`src/rtl/mii_tx_scheduler.sv`:
```
// mii_tx_scheduler
//   Round-robin arbiter that shares one MII transmit generator between
//   N_REQ frame sources. One source is granted at a time. For the granted
//   frame it sequences tx_en/valid word by word, flags the last word with
//   mac_done, and then holds off for IPG_CYCLES idle cycles. Every output
//   is registered.
//
// Ports
//   clk          rising-edge clock
//   i_rst_n      synchronous active-low reset
//   i_req        level request per source
//   i_len        per-source frame length in 64-bit words, source k at [k*LEN_WIDTH +: LEN_WIDTH]
//   i_pause      backpressure, suppresses o_valid one cycle later
//   o_grant      one-hot grant
//   o_sel        index of the granted source
//   o_mii_tx_en  generator tx enable
//   o_valid      generator word valid
//   o_mac_done   high on the last valid word of the frame
//   o_word_cnt   index of the current word within the frame
//   o_busy       high while in TX or IPG
//   o_err_len    one-cycle pulse when a granted length is rejected
//   o_frame_cnt  completed-frame counter, wraps silently
//
// State table
//   S_IDLE | waiting for requests, arbitrates every cycle
//   S_TX   | streaming the granted frame, one word per valid cycle
//   S_IPG  | inter-packet gap, busy without tx_en
module mii_tx_scheduler #(
    parameter int N_REQ           = 4,
    parameter int LEN_WIDTH       = 11,
    parameter int MAX_FRAME_WORDS = 190,
    parameter int IPG_CYCLES      = 2
) (
    input  logic                       clk,
    input  logic                       i_rst_n,
    input  logic [N_REQ-1:0]           i_req,
    input  logic [N_REQ*LEN_WIDTH-1:0] i_len,
    input  logic                       i_pause,
    output logic [N_REQ-1:0]           o_grant,
    output logic [2:0]                 o_sel,
    output logic                       o_mii_tx_en,
    output logic                       o_valid,
    output logic                       o_mac_done,
    output logic [LEN_WIDTH-1:0]       o_word_cnt,
    output logic                       o_busy,
    output logic                       o_err_len,
    output logic [15:0]                o_frame_cnt
);

    localparam int PTR_W = (N_REQ < 2) ? 1 : $clog2(N_REQ);
    localparam int IPG_W = (IPG_CYCLES < 2) ? 1 : $clog2(IPG_CYCLES + 1);
    localparam logic [IPG_W-1:0] IPG_LOAD =
        (IPG_CYCLES > 0) ? IPG_W'(IPG_CYCLES - 1) : '0;
    localparam logic [N_REQ-1:0] ONE_HOT0 = {{(N_REQ-1){1'b0}}, 1'b1};

    typedef enum logic [1:0] {
        S_IDLE = 2'd0,
        S_TX   = 2'd1,
        S_IPG  = 2'd2
    } state_t;

    state_t               state_q, state_d;
    logic [PTR_W-1:0]     ptr_q, ptr_d;
    logic [LEN_WIDTH-1:0] len_q, len_d;
    logic [IPG_W-1:0]     ipg_q, ipg_d;

    logic [N_REQ-1:0]     grant_q, grant_d;
    logic [2:0]           sel_q, sel_d;
    logic                 tx_en_q, tx_en_d;
    logic                 valid_q, valid_d;
    logic                 done_q, done_d;
    logic [LEN_WIDTH-1:0] wc_q, wc_d;
    logic                 busy_q, busy_d;
    logic                 err_q, err_d;
    logic [15:0]          frame_cnt_q;
    logic                 frame_inc;

    logic                 found;
    logic [PTR_W-1:0]     winner;
    logic [LEN_WIDTH-1:0] win_len;
    logic                 len_ok;

    // Round-robin search: first requester at or after ptr, wrapping.
    always_comb begin
        found  = 1'b0;
        winner = '0;
        for (int k = 0; k < N_REQ; k++) begin
            int idx;
            idx = int'(ptr_q) + k;
            if (idx >= N_REQ) idx = idx - N_REQ;
            if (!found && i_req[idx]) begin
                found  = 1'b1;
                winner = idx[PTR_W-1:0];
            end
        end
    end

    always_comb begin
        win_len = '0;
        for (int k = 0; k < N_REQ; k++) begin
            if (PTR_W'(k) == winner) win_len = i_len[k*LEN_WIDTH +: LEN_WIDTH];
        end
        len_ok = (win_len != '0) && (win_len <= LEN_WIDTH'(MAX_FRAME_WORDS));
    end

    // State register plus all registered outputs.
    always_ff @(posedge clk) begin
        if (!i_rst_n) begin
            state_q <= S_IDLE;
            ptr_q   <= '0;
            len_q   <= '0;
            ipg_q   <= '0;
            grant_q <= '0;
            sel_q   <= '0;
            tx_en_q <= 1'b0;
            valid_q <= 1'b0;
            done_q  <= 1'b0;
            wc_q    <= '0;
            busy_q  <= 1'b0;
            err_q   <= 1'b0;
        end else begin
            state_q <= state_d;
            ptr_q   <= ptr_d;
            len_q   <= len_d;
            ipg_q   <= ipg_d;
            grant_q <= grant_d;
            sel_q   <= sel_d;
            tx_en_q <= tx_en_d;
            valid_q <= valid_d;
            done_q  <= done_d;
            wc_q    <= wc_d;
            busy_q  <= busy_d;
            err_q   <= err_d;
        end
    end

    // Kept in its own process and only written on reset or increment.
    always_ff @(posedge clk) begin
        if (!i_rst_n) begin
            frame_cnt_q <= '0;
        end else if (frame_inc) begin
            frame_cnt_q <= frame_cnt_q + 16'd1;
        end
    end

    // Next-state logic. done_q marks the last word currently on the bus.
    always_comb begin
        state_d = state_q;
        case (state_q)
            S_IDLE: begin
                if (found && len_ok) state_d = S_TX;
            end
            S_TX: begin
                if (done_q) state_d = (IPG_CYCLES == 0) ? S_IDLE : S_IPG;
            end
            S_IPG: begin
                if (ipg_q == '0) state_d = S_IDLE;
            end
            default: state_d = S_IDLE;
        endcase
    end

    // Output and datapath next values.
    always_comb begin
        ptr_d     = ptr_q;
        len_d     = len_q;
        ipg_d     = ipg_q;
        grant_d   = '0;
        sel_d     = '0;
        tx_en_d   = 1'b0;
        valid_d   = 1'b0;
        done_d    = 1'b0;
        wc_d      = '0;
        busy_d    = 1'b0;
        err_d     = 1'b0;
        frame_inc = 1'b0;
        case (state_q)
            S_IDLE: begin
                if (found) begin
                    ptr_d   = (winner == PTR_W'(N_REQ - 1)) ? '0 : winner + PTR_W'(1);
                    grant_d = ONE_HOT0 << winner;
                    sel_d   = 3'(winner);
                    if (len_ok) begin
                        len_d   = win_len;
                        tx_en_d = 1'b1;
                        busy_d  = 1'b1;
                        valid_d = ~i_pause;
                        done_d  = ~i_pause && (win_len == LEN_WIDTH'(1));
                    end else begin
                        err_d = 1'b1;
                    end
                end
            end
            S_TX: begin
                if (done_q) begin
                    frame_inc = 1'b1;
                    if (IPG_CYCLES > 0) begin
                        busy_d = 1'b1;
                        ipg_d  = IPG_LOAD;
                    end
                end else begin
                    grant_d = grant_q;
                    sel_d   = sel_q;
                    tx_en_d = 1'b1;
                    busy_d  = 1'b1;
                    // The word on the bus this cycle only counts if it was valid.
                    wc_d    = wc_q + LEN_WIDTH'(valid_q);
                    valid_d = ~i_pause;
                    done_d  = ~i_pause && (wc_d == len_q - LEN_WIDTH'(1));
                end
            end
            S_IPG: begin
                busy_d = (ipg_q != '0);
                if (ipg_q != '0) ipg_d = ipg_q - IPG_W'(1);
            end
            default: begin
                ptr_d = '0;
            end
        endcase
    end

    assign o_grant     = grant_q;
    assign o_sel       = sel_q;
    assign o_mii_tx_en = tx_en_q;
    assign o_valid     = valid_q;
    assign o_mac_done  = done_q;
    assign o_word_cnt  = wc_q;
    assign o_busy      = busy_q;
    assign o_err_len   = err_q;
    assign o_frame_cnt = frame_cnt_q;

endmodule

```
`config.mk`:
```
export PLATFORM = asap7
export DESIGN_NAME = mii_tx_scheduler
export DESIGN_NICKNAME = d
export VERILOG_FILES = /design/src/rtl/mii_tx_scheduler.sv
export SDC_FILE = /design/constraint.sdc
export NUM_CORES = 1
export LEC_CHECK = 0
export ABC_AREA = 1
export CORE_UTILIZATION = 40
export CORNER = WC
export CTS_CLUSTER_DIAMETER = 15
export CTS_CLUSTER_SIZE = 16
export DETAILED_ROUTE_END_ITERATION = 16
export DONT_BUFFER_PORTS = 1
export PLACE_DENSITY = 0.62
export SETUP_SLACK_MARGIN = 15.0
export SYNTH_ARGS = -nofsm -noshare
export SYNTH_HDL_FRONTEND = slang
export SYNTH_SLANG_ARGS = --single-unit
```
`constraint.sdc`:
```
# times in ps, capacitances in fF
create_clock -name clk -period 1098 [get_ports clk]
set_input_delay 54.9 -clock clk [delete_from_list [all_inputs] [get_ports clk]]
set_output_delay 54.9 -clock clk [all_outputs]
set_load 1 [all_outputs]
```
==> flow_summary.toml, run 1 <==
[grt]
grt_use_total_pct = 6.59
grt_pass1_wl_um = 1840
m4_usage_pct = 3.73
grt_pass1_vias = 3861
grt-ovfl-total = 0
grt.busiest_layer = "M2"
grt_max_degree = 24
grtUsagem2_pct = 15.4
use_m3_pct = 11.6

[synth]
synth.distinct_cells = 33
avgSynthCellArea_um2 = 0.119
ys_seq_area_share_pct = 24.6
syn_area_um2 = 65.2
synthCells = 548
yosysWarnings = 1
synth-seq-cells = 55
syn_nets = 599

[sta]
rsz0062_at_grt = "false"
min_period_over_period_pct = 88.7
slew_violations = 0
fin_setup_tns_ps = 0
timing.final.hold_violations = 0
setup_viol = 0
relSlewSlack_pct = 26.2
fin_crit_ps = 974
clock-skew-final_ps = 5.53
fmax_mhz = 1030
worst-slew-pin-transition_ps = 236

[worst_setup_path]
cp-end-kind = "flip-flop"
critical_path.max_stage_delay_ps = 184
r2r.worst_path.cells = 18
crit_slowest_cell = "DFFHQNx1"
worstPathMaxFanout = 23
cp-start-kind = "flip-flop"
required_ps = 1165
path_class = "reg2reg"
critPathArrivalTime_ps = 1041
cp_cell_sequence = "BUFx2, AND2x2, OAI21x1, NAND2x1, NOR2x1, NAND2x1, OAI21x1, BUFx3, NAND3x1, NAND2x1, NOR2x1, NOR2x1, NAND3x1, AOI21x1, NOR2x2, AOI21x1, NOR3x1, BUFx2"

[cts]
clockBufferDepth = 2
path_clk_slew_ps = 45
clk_latency_ps = 85
cts_tree = "built"
cts_resized = 0
h-tree-depth = 2
numCtsBuffers = 5
postCtsSetupBuffers = 0
clkSinkCount = 55
root_buffer = "BUFx4"

[power_and_ir_drop]
power_leakage_nw = 693
power_frac_clock_pct = 7.1
peakVddDrop_v = 0.00147
power_mw = 0.365
power_density_mw_per_mm2 = 5480
p_int_mw = 0.171
seq_power_share_pct = 17.3
sw_frac_of_total_pct = 52.8
p_switching_mw = 0.193
p_comb_share_pct = 75.6

[floorplanning]
num_io_pins = 90
num_rows = 46
die_area_um2 = 218
die_w_um = 14.8
coreArea_um2 = 158
die_h_um = 14.8
start_util_pct = 41.4

[detailed_routing]
ant_nets = 0
drc = 0
wl_per_cell_um = 1.78
drt_iter0_markers = 93
vias = 3937
viasPerCell = 6.21
routed_wl_um = 1130
first_pass_iters = 2

[placement]
hpwlAfterDp_um = 935
place_congestion = 0.545
io_buffers = 0

[job]
cap_viol_max_count = 0

[run_status]
status = "finished clean"

[layout]
antennaDiodeCount = 0
drive_gt1_share_pct = 18.3
finalNetCount = 592
syn_to_final_growth_pct = 2.17

[worst_hold_path]
hp-class = "in2reg"
hold_depth = 2
-- what timing repair did --
| item | CTS | global route |
|---|---|---|
| endpoints found under the hold margin | 23 | 0 |
| hold buffers | 3 | 0 |
| setup endpoints to repair | 0 | 0 |
-- cell usage after synthesis, drive strengths merged --
library cell	instances	area, um2
AND5	3	0.350
OR5	1	0.117
XOR2	31	4.97
AO21	9	0.787
NOR3	17	2.86
OR3	8	0.700
BUF	20	2.65
NAND2	75	7.14
OA21	11	1.12
TIELO	1	0.0437
AND3	21	1.84
DFFHQN	55	16.0
AOI211	1	0.175
AOI22	3	0.437
OAI21	22	2.57
AND2	20	1.75
AOI21	19	2.22
XNOR2	1	0.160
OR4	1	0.102
NOR2	85	7.73
NAND3	37	6.20
INV	101	4.56
AO32	6	0.700
-- registers in the layout, indices dropped and copies added, names as in the netlist, 2 cells and up --
register,flops
o_sel,2
o_grant,4
o_frame_cnt,16
o_word_cnt,11
state_q,2
ptr_q,2
len_q,11
ipg_q,2
-- worst paths after layout --
path,end,slack (ps),startpoint
setup reg to reg,o_valid$_SDFF_PN0_,124,ptr_q[0]$_SDFFE_PN0P_
hold / removal,o_sel[0]$_SDFFE_PN0P_,11,i_rst_n
hold reg to reg,o_frame_cnt[14]$_SDFFE_PN0P_,91,o_frame_cnt[14]$_SDFFE_PN0P_
setup / recovery,o_valid$_SDFF_PN0_,124,ptr_q[0]$_SDFFE_PN0P_
-- metrics by stage --
step                      cell area, um2  utilization (%)  worst slack (ps)  std cells  hold slack (ps)
final                               66.6             42.3               124        634             11.5
after global routing                66.6             42.3              81.0        634             5.74
after CTS                           66.6             42.3               123        634             8.67
after detailed placement            65.5             41.6               155        623             55.9
after global placement              65.5             41.6               167        623             55.4
after floorplan                     65.2                -               415        548             54.3
-- cell families (layout without fill, tap and decap cells) --
group                  after synthesis  after routing  synth area share [%]
AO/OA/AOI/OAI                       71             71                  12.3
XOR/XNOR                            32             32                  7.87
flip-flops                          55             55                  24.6
AND/OR/NAND/NOR                    268            268                  44.1
other                                1              1                0.0671
buffers and inverters              121            115                  11.1
-- layer usage --
| layer | routed length (um) | vias to the layer above |
|---|---|---|
| M1 | - | 1687 |
| M2 | 479 | 2049 |
| M3 | 459 | 170 |
| M4 | 140 | 31 |
| M5 | 48 | 0 |
| M6 | 0 | 0 |
| M7 | 0 | - |
-- placed cells by master, fill, tap and decap left out, types with 3 or more instances in the layout --
master    netlist  layout
AOI22x1         3       3
AND2x2         20      20
AO32x1          6       6
NAND2x1        65      65
AND5x1          3       3
AOI21x1        19      19
NAND3x1        35      35
BUFx2          10       4
OAI21x1        22      22
XOR2x2         31      31
NOR2x1         80      80
OR3x1           8       8
NOR3x1         16      16
DFFHQNx1       55      55
OA21x2         11      11
NAND2x2        10      10
AO21x1          9       9
AND3x1         21      21
INVx1          98      97
NOR2x2          5       5
BUFx4           0       5
-- critical path, delay by kind of cell, from the launching register on --
kind / cells / cell delay (ps)
simple gates: 11 / 416
buf+inv: 3 / 207
flops: 1 / 184
compound gates: 4 / 138
-- cell type report --
class / instances / area [um2]
Clock buffer: 7 / 0.831
Sequential cell: 55 / 16.0
Tie cell: 1 / 0.0437
Fill cell: 787 / 91.0
Clock inverter: 1 / 0.0729
Tap cell: 92 / 2.68
Timing Repair Buffer: 6 / 0.467
Inverter: 101 / 4.58
Multi-Input combinational cell: 371 / 41.9
-- power groups by stage --
| stage | sequential, mW | clock [mW] | combinational [mW] |
|---|---|---|---|
| 4_1_cts | 0.0633 | 0.0263 | 0.279 |
| 3_5_place_dp | 0.0655 | 0 | 0.278 |
| 2_1_floorplan | 0.0634 | 0 | 0.282 |
| 6_report | 0.0633 | 0.0258 | 0.276 |
| 5_1_grt | 0.0638 | 0.0277 | 0.292 |
| 3_3_place_gp | 0.0655 | 0 | 0.275 |
Note: power is estimated with default switching activity, not from simulation.
==> run 2: changes to the inputs <==
--- a/config.mk
+++ b/config.mk
@@ -6,13 +6,13 @@
 export NUM_CORES = 1
 export LEC_CHECK = 0
 export ABC_AREA = 1
-export CORE_UTILIZATION = 40
+export CORE_UTILIZATION = 32
 export CORNER = WC
 export CTS_CLUSTER_DIAMETER = 15
 export CTS_CLUSTER_SIZE = 16
 export DETAILED_ROUTE_END_ITERATION = 16
 export DONT_BUFFER_PORTS = 1
-export PLACE_DENSITY = 0.62
+export PLACE_DENSITY = 0.53
 export SETUP_SLACK_MARGIN = 15.0
 export SYNTH_ARGS = -nofsm -noshare
 export SYNTH_HDL_FRONTEND = slang
==> run 2 against run 1 <==
  * Final area up 0.88%
  * Hold slack worse by 2.9 ps
  * Routed wire length increased by 8.6%
  * Register-to-register slack gained 16 ps
  * Maximum frequency increased by 1.7%
  * Non-clock buffer count unchanged
  * Die area increased by 21%
  * Cell count is 1.9% higher
  * Setup slack improved by 16 ps
  * Largest cell class unchanged
  * Largest power group unchanged
==> flow_summary.toml, run 2 (synthesis gave the netlist of run 1 again) <==
[power_and_ir_drop]
power_density_mw_per_mm2 = 5540
p_comb_share_pct = 75.1
power_frac_clock_pct = 8.4
p_int_mw = 0.176
power_leakage_nw = 698
sw_frac_of_total_pct = 52.6
seq_power_share_pct = 16.5
p_switching_mw = 0.196
peakVddDrop_v = 0.00147

[grt]
grt_use_total_pct = 5.68
grt-ovfl-total = 0
grt_pass1_wl_um = 1940
grt_max_degree = 25
grt_pass1_vias = 3870

[job]
cap_viol_max_count = 0

[sta]
slew_violations = 0
clock-skew-final_ps = 5.58
fmax_mhz = 1040
worst-slew-pin-transition_ps = 270
relSlewSlack_pct = 15.7
setup_viol = 0
fin_crit_ps = 958
timing.final.hold_violations = 0
holdWs_ps = 8.55
worst_slack_ps = 140
min_period_over_period_pct = 87.2
rsz0062_at_grt = "false"
fin_setup_tns_ps = 0

[cts]
cts_resized = 0
h-tree-depth = 2
clk_latency_ps = 89
root_buffer = "BUFx4"
clockBufferDepth = 2
cts_tree = "built"
clkSinkCount = 55
numCtsBuffers = 5
path_clk_slew_ps = 48

[layout]
final_cell_mix = "INVx1, NOR2x1, NAND2x1"
syn_to_final_growth_pct = 3.06
layout_commonest_cell = "INVx1"
finalNetCount = 592
utilization_pct = 33.7
largest_register_ffs = 16
drive_gt1_share_pct = 18.3
antennaDiodeCount = 0
postLayoutCellArea_um2 = 67.2

[floorplanning]
die_w_um = 16.3
coreArea_um2 = 199
start_util_pct = 32.7
die_h_um = 16.3
num_io_pins = 90
die_area_um2 = 265
num_rows = 52

[detailed_routing]
ant_nets = 0
drc = 0
wl_per_cell_um = 1.90
first_pass_iters = 3
routed_wl_um = 1230
drt_iter0_markers = 63
viasPerCell = 6.26
vias = 4043

[run_status]
status = "finished clean"

[worst_setup_path]
required_ps = 1188
worstPathMaxFanout = 20
cp-start-kind = "flip-flop"
path_class = "reg2reg"
cp-end-kind = "flip-flop"
rrSetupSlack_ps = 140
critPathArrivalTime_ps = 1048

[placement]
io_buffers = 0
hpwlAfterDp_um = 1000
pre_cts_slack_ps = 156
place_congestion = 0.527
placed_area_um2 = 65.8

[worst_hold_path]
hp-class = "in2reg"
==> run 2: cell count changes in the layout (fill, tap and decap cells not counted) <==
cell and change:
BUFx2 +2, BUFx3 -2, INVx5 +1, BUFx10 -1
INVx3 -1, BUFx24 +1
==> run 2: repair_timing <==
| item | CTS | global route |
|---|---|---|
| setup buffers | 0 | 0 |
| hold endpoints to repair | 23 | 0 |
| hold buffers | 3 | 0 |
==> run 2: through the flow <==
step                      total power, mW  instances
final                               0.372        646
after global routing                0.389        646
after CTS                           0.376        646
after detailed placement            0.345        635
after global placement              0.342        635
after floorplan                     0.345        548
==> run 2: worst max-delay path, stage by stage, from the launching register on <==
cell	delay [ps]
DFFHQNx1	81
BUFx2	81
INVx3	41
NAND2x1	29
NAND2x1	31
NOR2x1	32
NAND2x1	34
NOR2x1	24
OAI21x1	76
BUFx2	132
NOR3x1	65
NOR2x1	27
NAND2x1	25
NOR2x1	32
NAND3x1	21
OAI21x1	27
NOR2x2	54
AOI21x1	59
NOR3x1	31
BUFx2	41
==> run 2: final timing paths <==
path                                      from                      endpoint  depth (start not counted)
setup / recovery         ptr_q[0]$_SDFFE_PN0P_            o_valid$_SDFF_PN0_                         19
hold / removal                         i_rst_n       o_grant[1]$_SDFFE_PN0P_                          2
setup reg to reg         ptr_q[0]$_SDFFE_PN0P_            o_valid$_SDFF_PN0_                         19
hold reg to reg   o_frame_cnt[14]$_SDFFE_PN0P_  o_frame_cnt[14]$_SDFFE_PN0P_                          1
==> run 2: layer usage <==
layer | share of wire [%] | wire length, um | track usage [%]
M2 | 45 | 551 | 13.5
M3 | 43 | 526 | 10.2
M4 | 9.0 | 110 | 2.72
M5 | 2.9 | 36 | 1.36
M6 | 0 | 0 | 0
M7 | 0 | 0 | 0
==> run 2: final cells by class <==
type | count | area (um2)
tap | 104 | 3.03
multi-input combinational | 371 | 41.9
sequential | 55 | 16.0
clock buffer | 7 | 1.06
fill | 995 | 132
inverter | 101 | 4.58
clock inverter | 1 | 0.102
timing repair buffer | 6 | 0.437
tie | 1 | 0.0437
==> run 2: power groups by stage <==
stage	Clock, mW	Combinational [mW]	Sequential (mW)
after CTS	0.0320	0.282	0.0615
after floorplan	0	0.282	0.0634
final	0.0313	0.279	0.0614
after detailed placement	0	0.281	0.0638
after global placement	0	0.279	0.0638
after global routing	0.0332	0.294	0.0619
==> run 3: changes to the inputs <==
==> constraint.sdc (replaced) <==
# times in ps, capacitances in fF
create_clock -name clk -period 1098 [get_ports clk]
set_input_delay 164.7 -clock clk [delete_from_list [all_inputs] [get_ports clk]]
set_output_delay 164.7 -clock clk [all_outputs]
set_load 1 [all_outputs]
==> run 3 against run 2 <==
  * Maximum frequency increased by 0.32%
  * Setup slack improved by 3.0 ps
  * Flip-flop and latch count unchanged
  * Clock skew increased by 0.44 ps
  * Critical path depth decreased by 1
  * Count of clock-buffer cells in the layout decreased by 1
  * Core utilization decreased by 0.18 points
==> flow_summary.toml, run 3 (synthesis gave the netlist of run 1 again) <==
[run_status]
status = "finished clean"

[worst_setup_path]
required_ps = 1165
cp-start-kind = "flip-flop"
path_class = "reg2reg"
worstPathMaxFanout = 20
critPathArrivalTime_ps = 1022
cp-end-kind = "flip-flop"

[layout]
syn_to_final_growth_pct = 2.50
utilization_pct = 33.5
drive_gt1_share_pct = 17.7
layout_commonest_cell = "INVx1"
antennaDiodeCount = 0
finalNetCount = 589
final_cell_mix = "INVx1, NOR2x1, NAND2x1"
largest_register_ffs = 16

[sta]
min_period_over_period_pct = 87.0
rsz0062_at_grt = "false"
relSlewSlack_pct = 16.0
worst-slew-pin-transition_ps = 269
fin_crit_ps = 955
timing.final.hold_violations = 0
setup_viol = 0
fin_setup_tns_ps = 0
fmax_mhz = 1050
clock-skew-final_ps = 6.02
slew_violations = 0

[floorplanning]
coreArea_um2 = 199
num_io_pins = 90
num_rows = 52
die_w_um = 16.3
die_area_um2 = 265
die_h_um = 16.3
start_util_pct = 32.7

[power_and_ir_drop]
power_density_mw_per_mm2 = 5530
seq_power_share_pct = 16.6
p_switching_mw = 0.195
sw_frac_of_total_pct = 52.7
power_frac_clock_pct = 7.8
p_int_mw = 0.174
peakVddDrop_v = 0.00145
power_leakage_nw = 692
p_comb_share_pct = 75.6

[cts]
path_clk_slew_ps = 44
cts_tree = "built"
clk_latency_ps = 86
h-tree-depth = 2
numCtsBuffers = 5
postCtsSetupBuffers = 0
clockBufferDepth = 2
cts_resized = 0
ctsHoldBuffers = 0
root_buffer = "BUFx4"
clkSinkCount = 55

[placement]
io_buffers = 0
place_congestion = 0.528
hpwlAfterDp_um = 991

[detailed_routing]
drc = 0
m4WireLength_um = 110
ant_nets = 0
wl_per_cell_um = 1.88
first_pass_iters = 3
route.m3.wl_um = 504
vias = 4090
drt_iter0_markers = 81
viasPerCell = 6.37
highest_layer = "M5"
wl_m2_um = 552
routed_wl_um = 1210

[worst_hold_path]
hp-class = "in2reg"

[grt]
grt_use_total_pct = 5.52
grt-ovfl-total = 0
grt_pass1_vias = 3779
grt_pass1_wl_um = 1910
grt_max_degree = 25

[job]
cap_viol_max_count = 0
==> run 3: cell count changes in the layout (fill, tap and decap cells not counted) <==
cell    change
BUFx2       -3
INVx3       +1
INVx5       -1
BUFx4f      -1
==> run 3: worst max-delay path, cell delays in order (launching register included) <==
cell and delay (ps):
DFFHQNx1 80, BUFx2 81, INVx3 42, NAND2x1 29
NAND2x1 32, NOR2x1 32, NAND2x1 34, NOR2x1 23
OAI21x1 75, BUFx2 133, NOR3x1 66, NOR2x1 37
NAND2x2 30, NOR2x2 24, NAND3x1 19, OAI21x1 27
NOR2x2 55, NAND2x1 54, AND3x1 49
==> run 3: power by group through the flow <==
stage	Combinational (mW)	Sequential, mW	Clock [mW]
after detailed placement	0.281	0.0637	0
after global placement	0.279	0.0637	0
after global routing	0.294	0.0619	0.0308
after floorplan	0.282	0.0634	0
after CTS	0.282	0.0615	0.0295
final	0.279	0.0615	0.0287
==> run 3: cell type report <==
type,instances,area [um2]
clock buffers,6,0.948
clock inverters,1,0.0729
fillers,967,133
inverters,101,4.58
multi-input cells,371,41.9
flip-flops and latches,55,16.0
well taps,104,3.03
tie cells,1,0.0437
repair buffers,3,0.219
==> run 3: worst paths after layout <==
path,startpoint,to,slack [ps],cells past startpoint
min,i_pause,o_valid$_SDFF_PN0_,68,1
min reg2reg,o_frame_cnt[14]$_SDFFE_PN0P_,o_frame_cnt[14]$_SDFFE_PN0P_,87,1
max reg2reg,ptr_q[0]$_SDFFE_PN0P_,len_q[9]$_SDFFE_PN0P_,143,18
max,ptr_q[0]$_SDFFE_PN0P_,len_q[9]$_SDFFE_PN0P_,143,18
==> run 3: per-stage QoR <==
step	power [mW]	setup slack (ps)	hold slack [ps]	instances	area [um2]
floorplan	0.345	374	85.2	548	65.2
global placement	0.342	169	87.4	635	65.8
detailed placement	0.345	150	88.0	635	65.8
CTS	0.373	143	64.8	642	66.8
global route	0.387	104	62.8	642	66.8
finish	0.369	143	67.7	642	66.8
==> run 3: metal layers <==
| metal | vias up | global-route usage (%) |
|---|---|---|
| M1 | 1680 | - |
| M6 | 0 | 0 |
| M2 | 2190 | 14.0 |
| M5 | 0 | 1.24 |
| M3 | 184 | 9.60 |
| M7 | - | 0 |
| M4 | 36 | 2.19 |
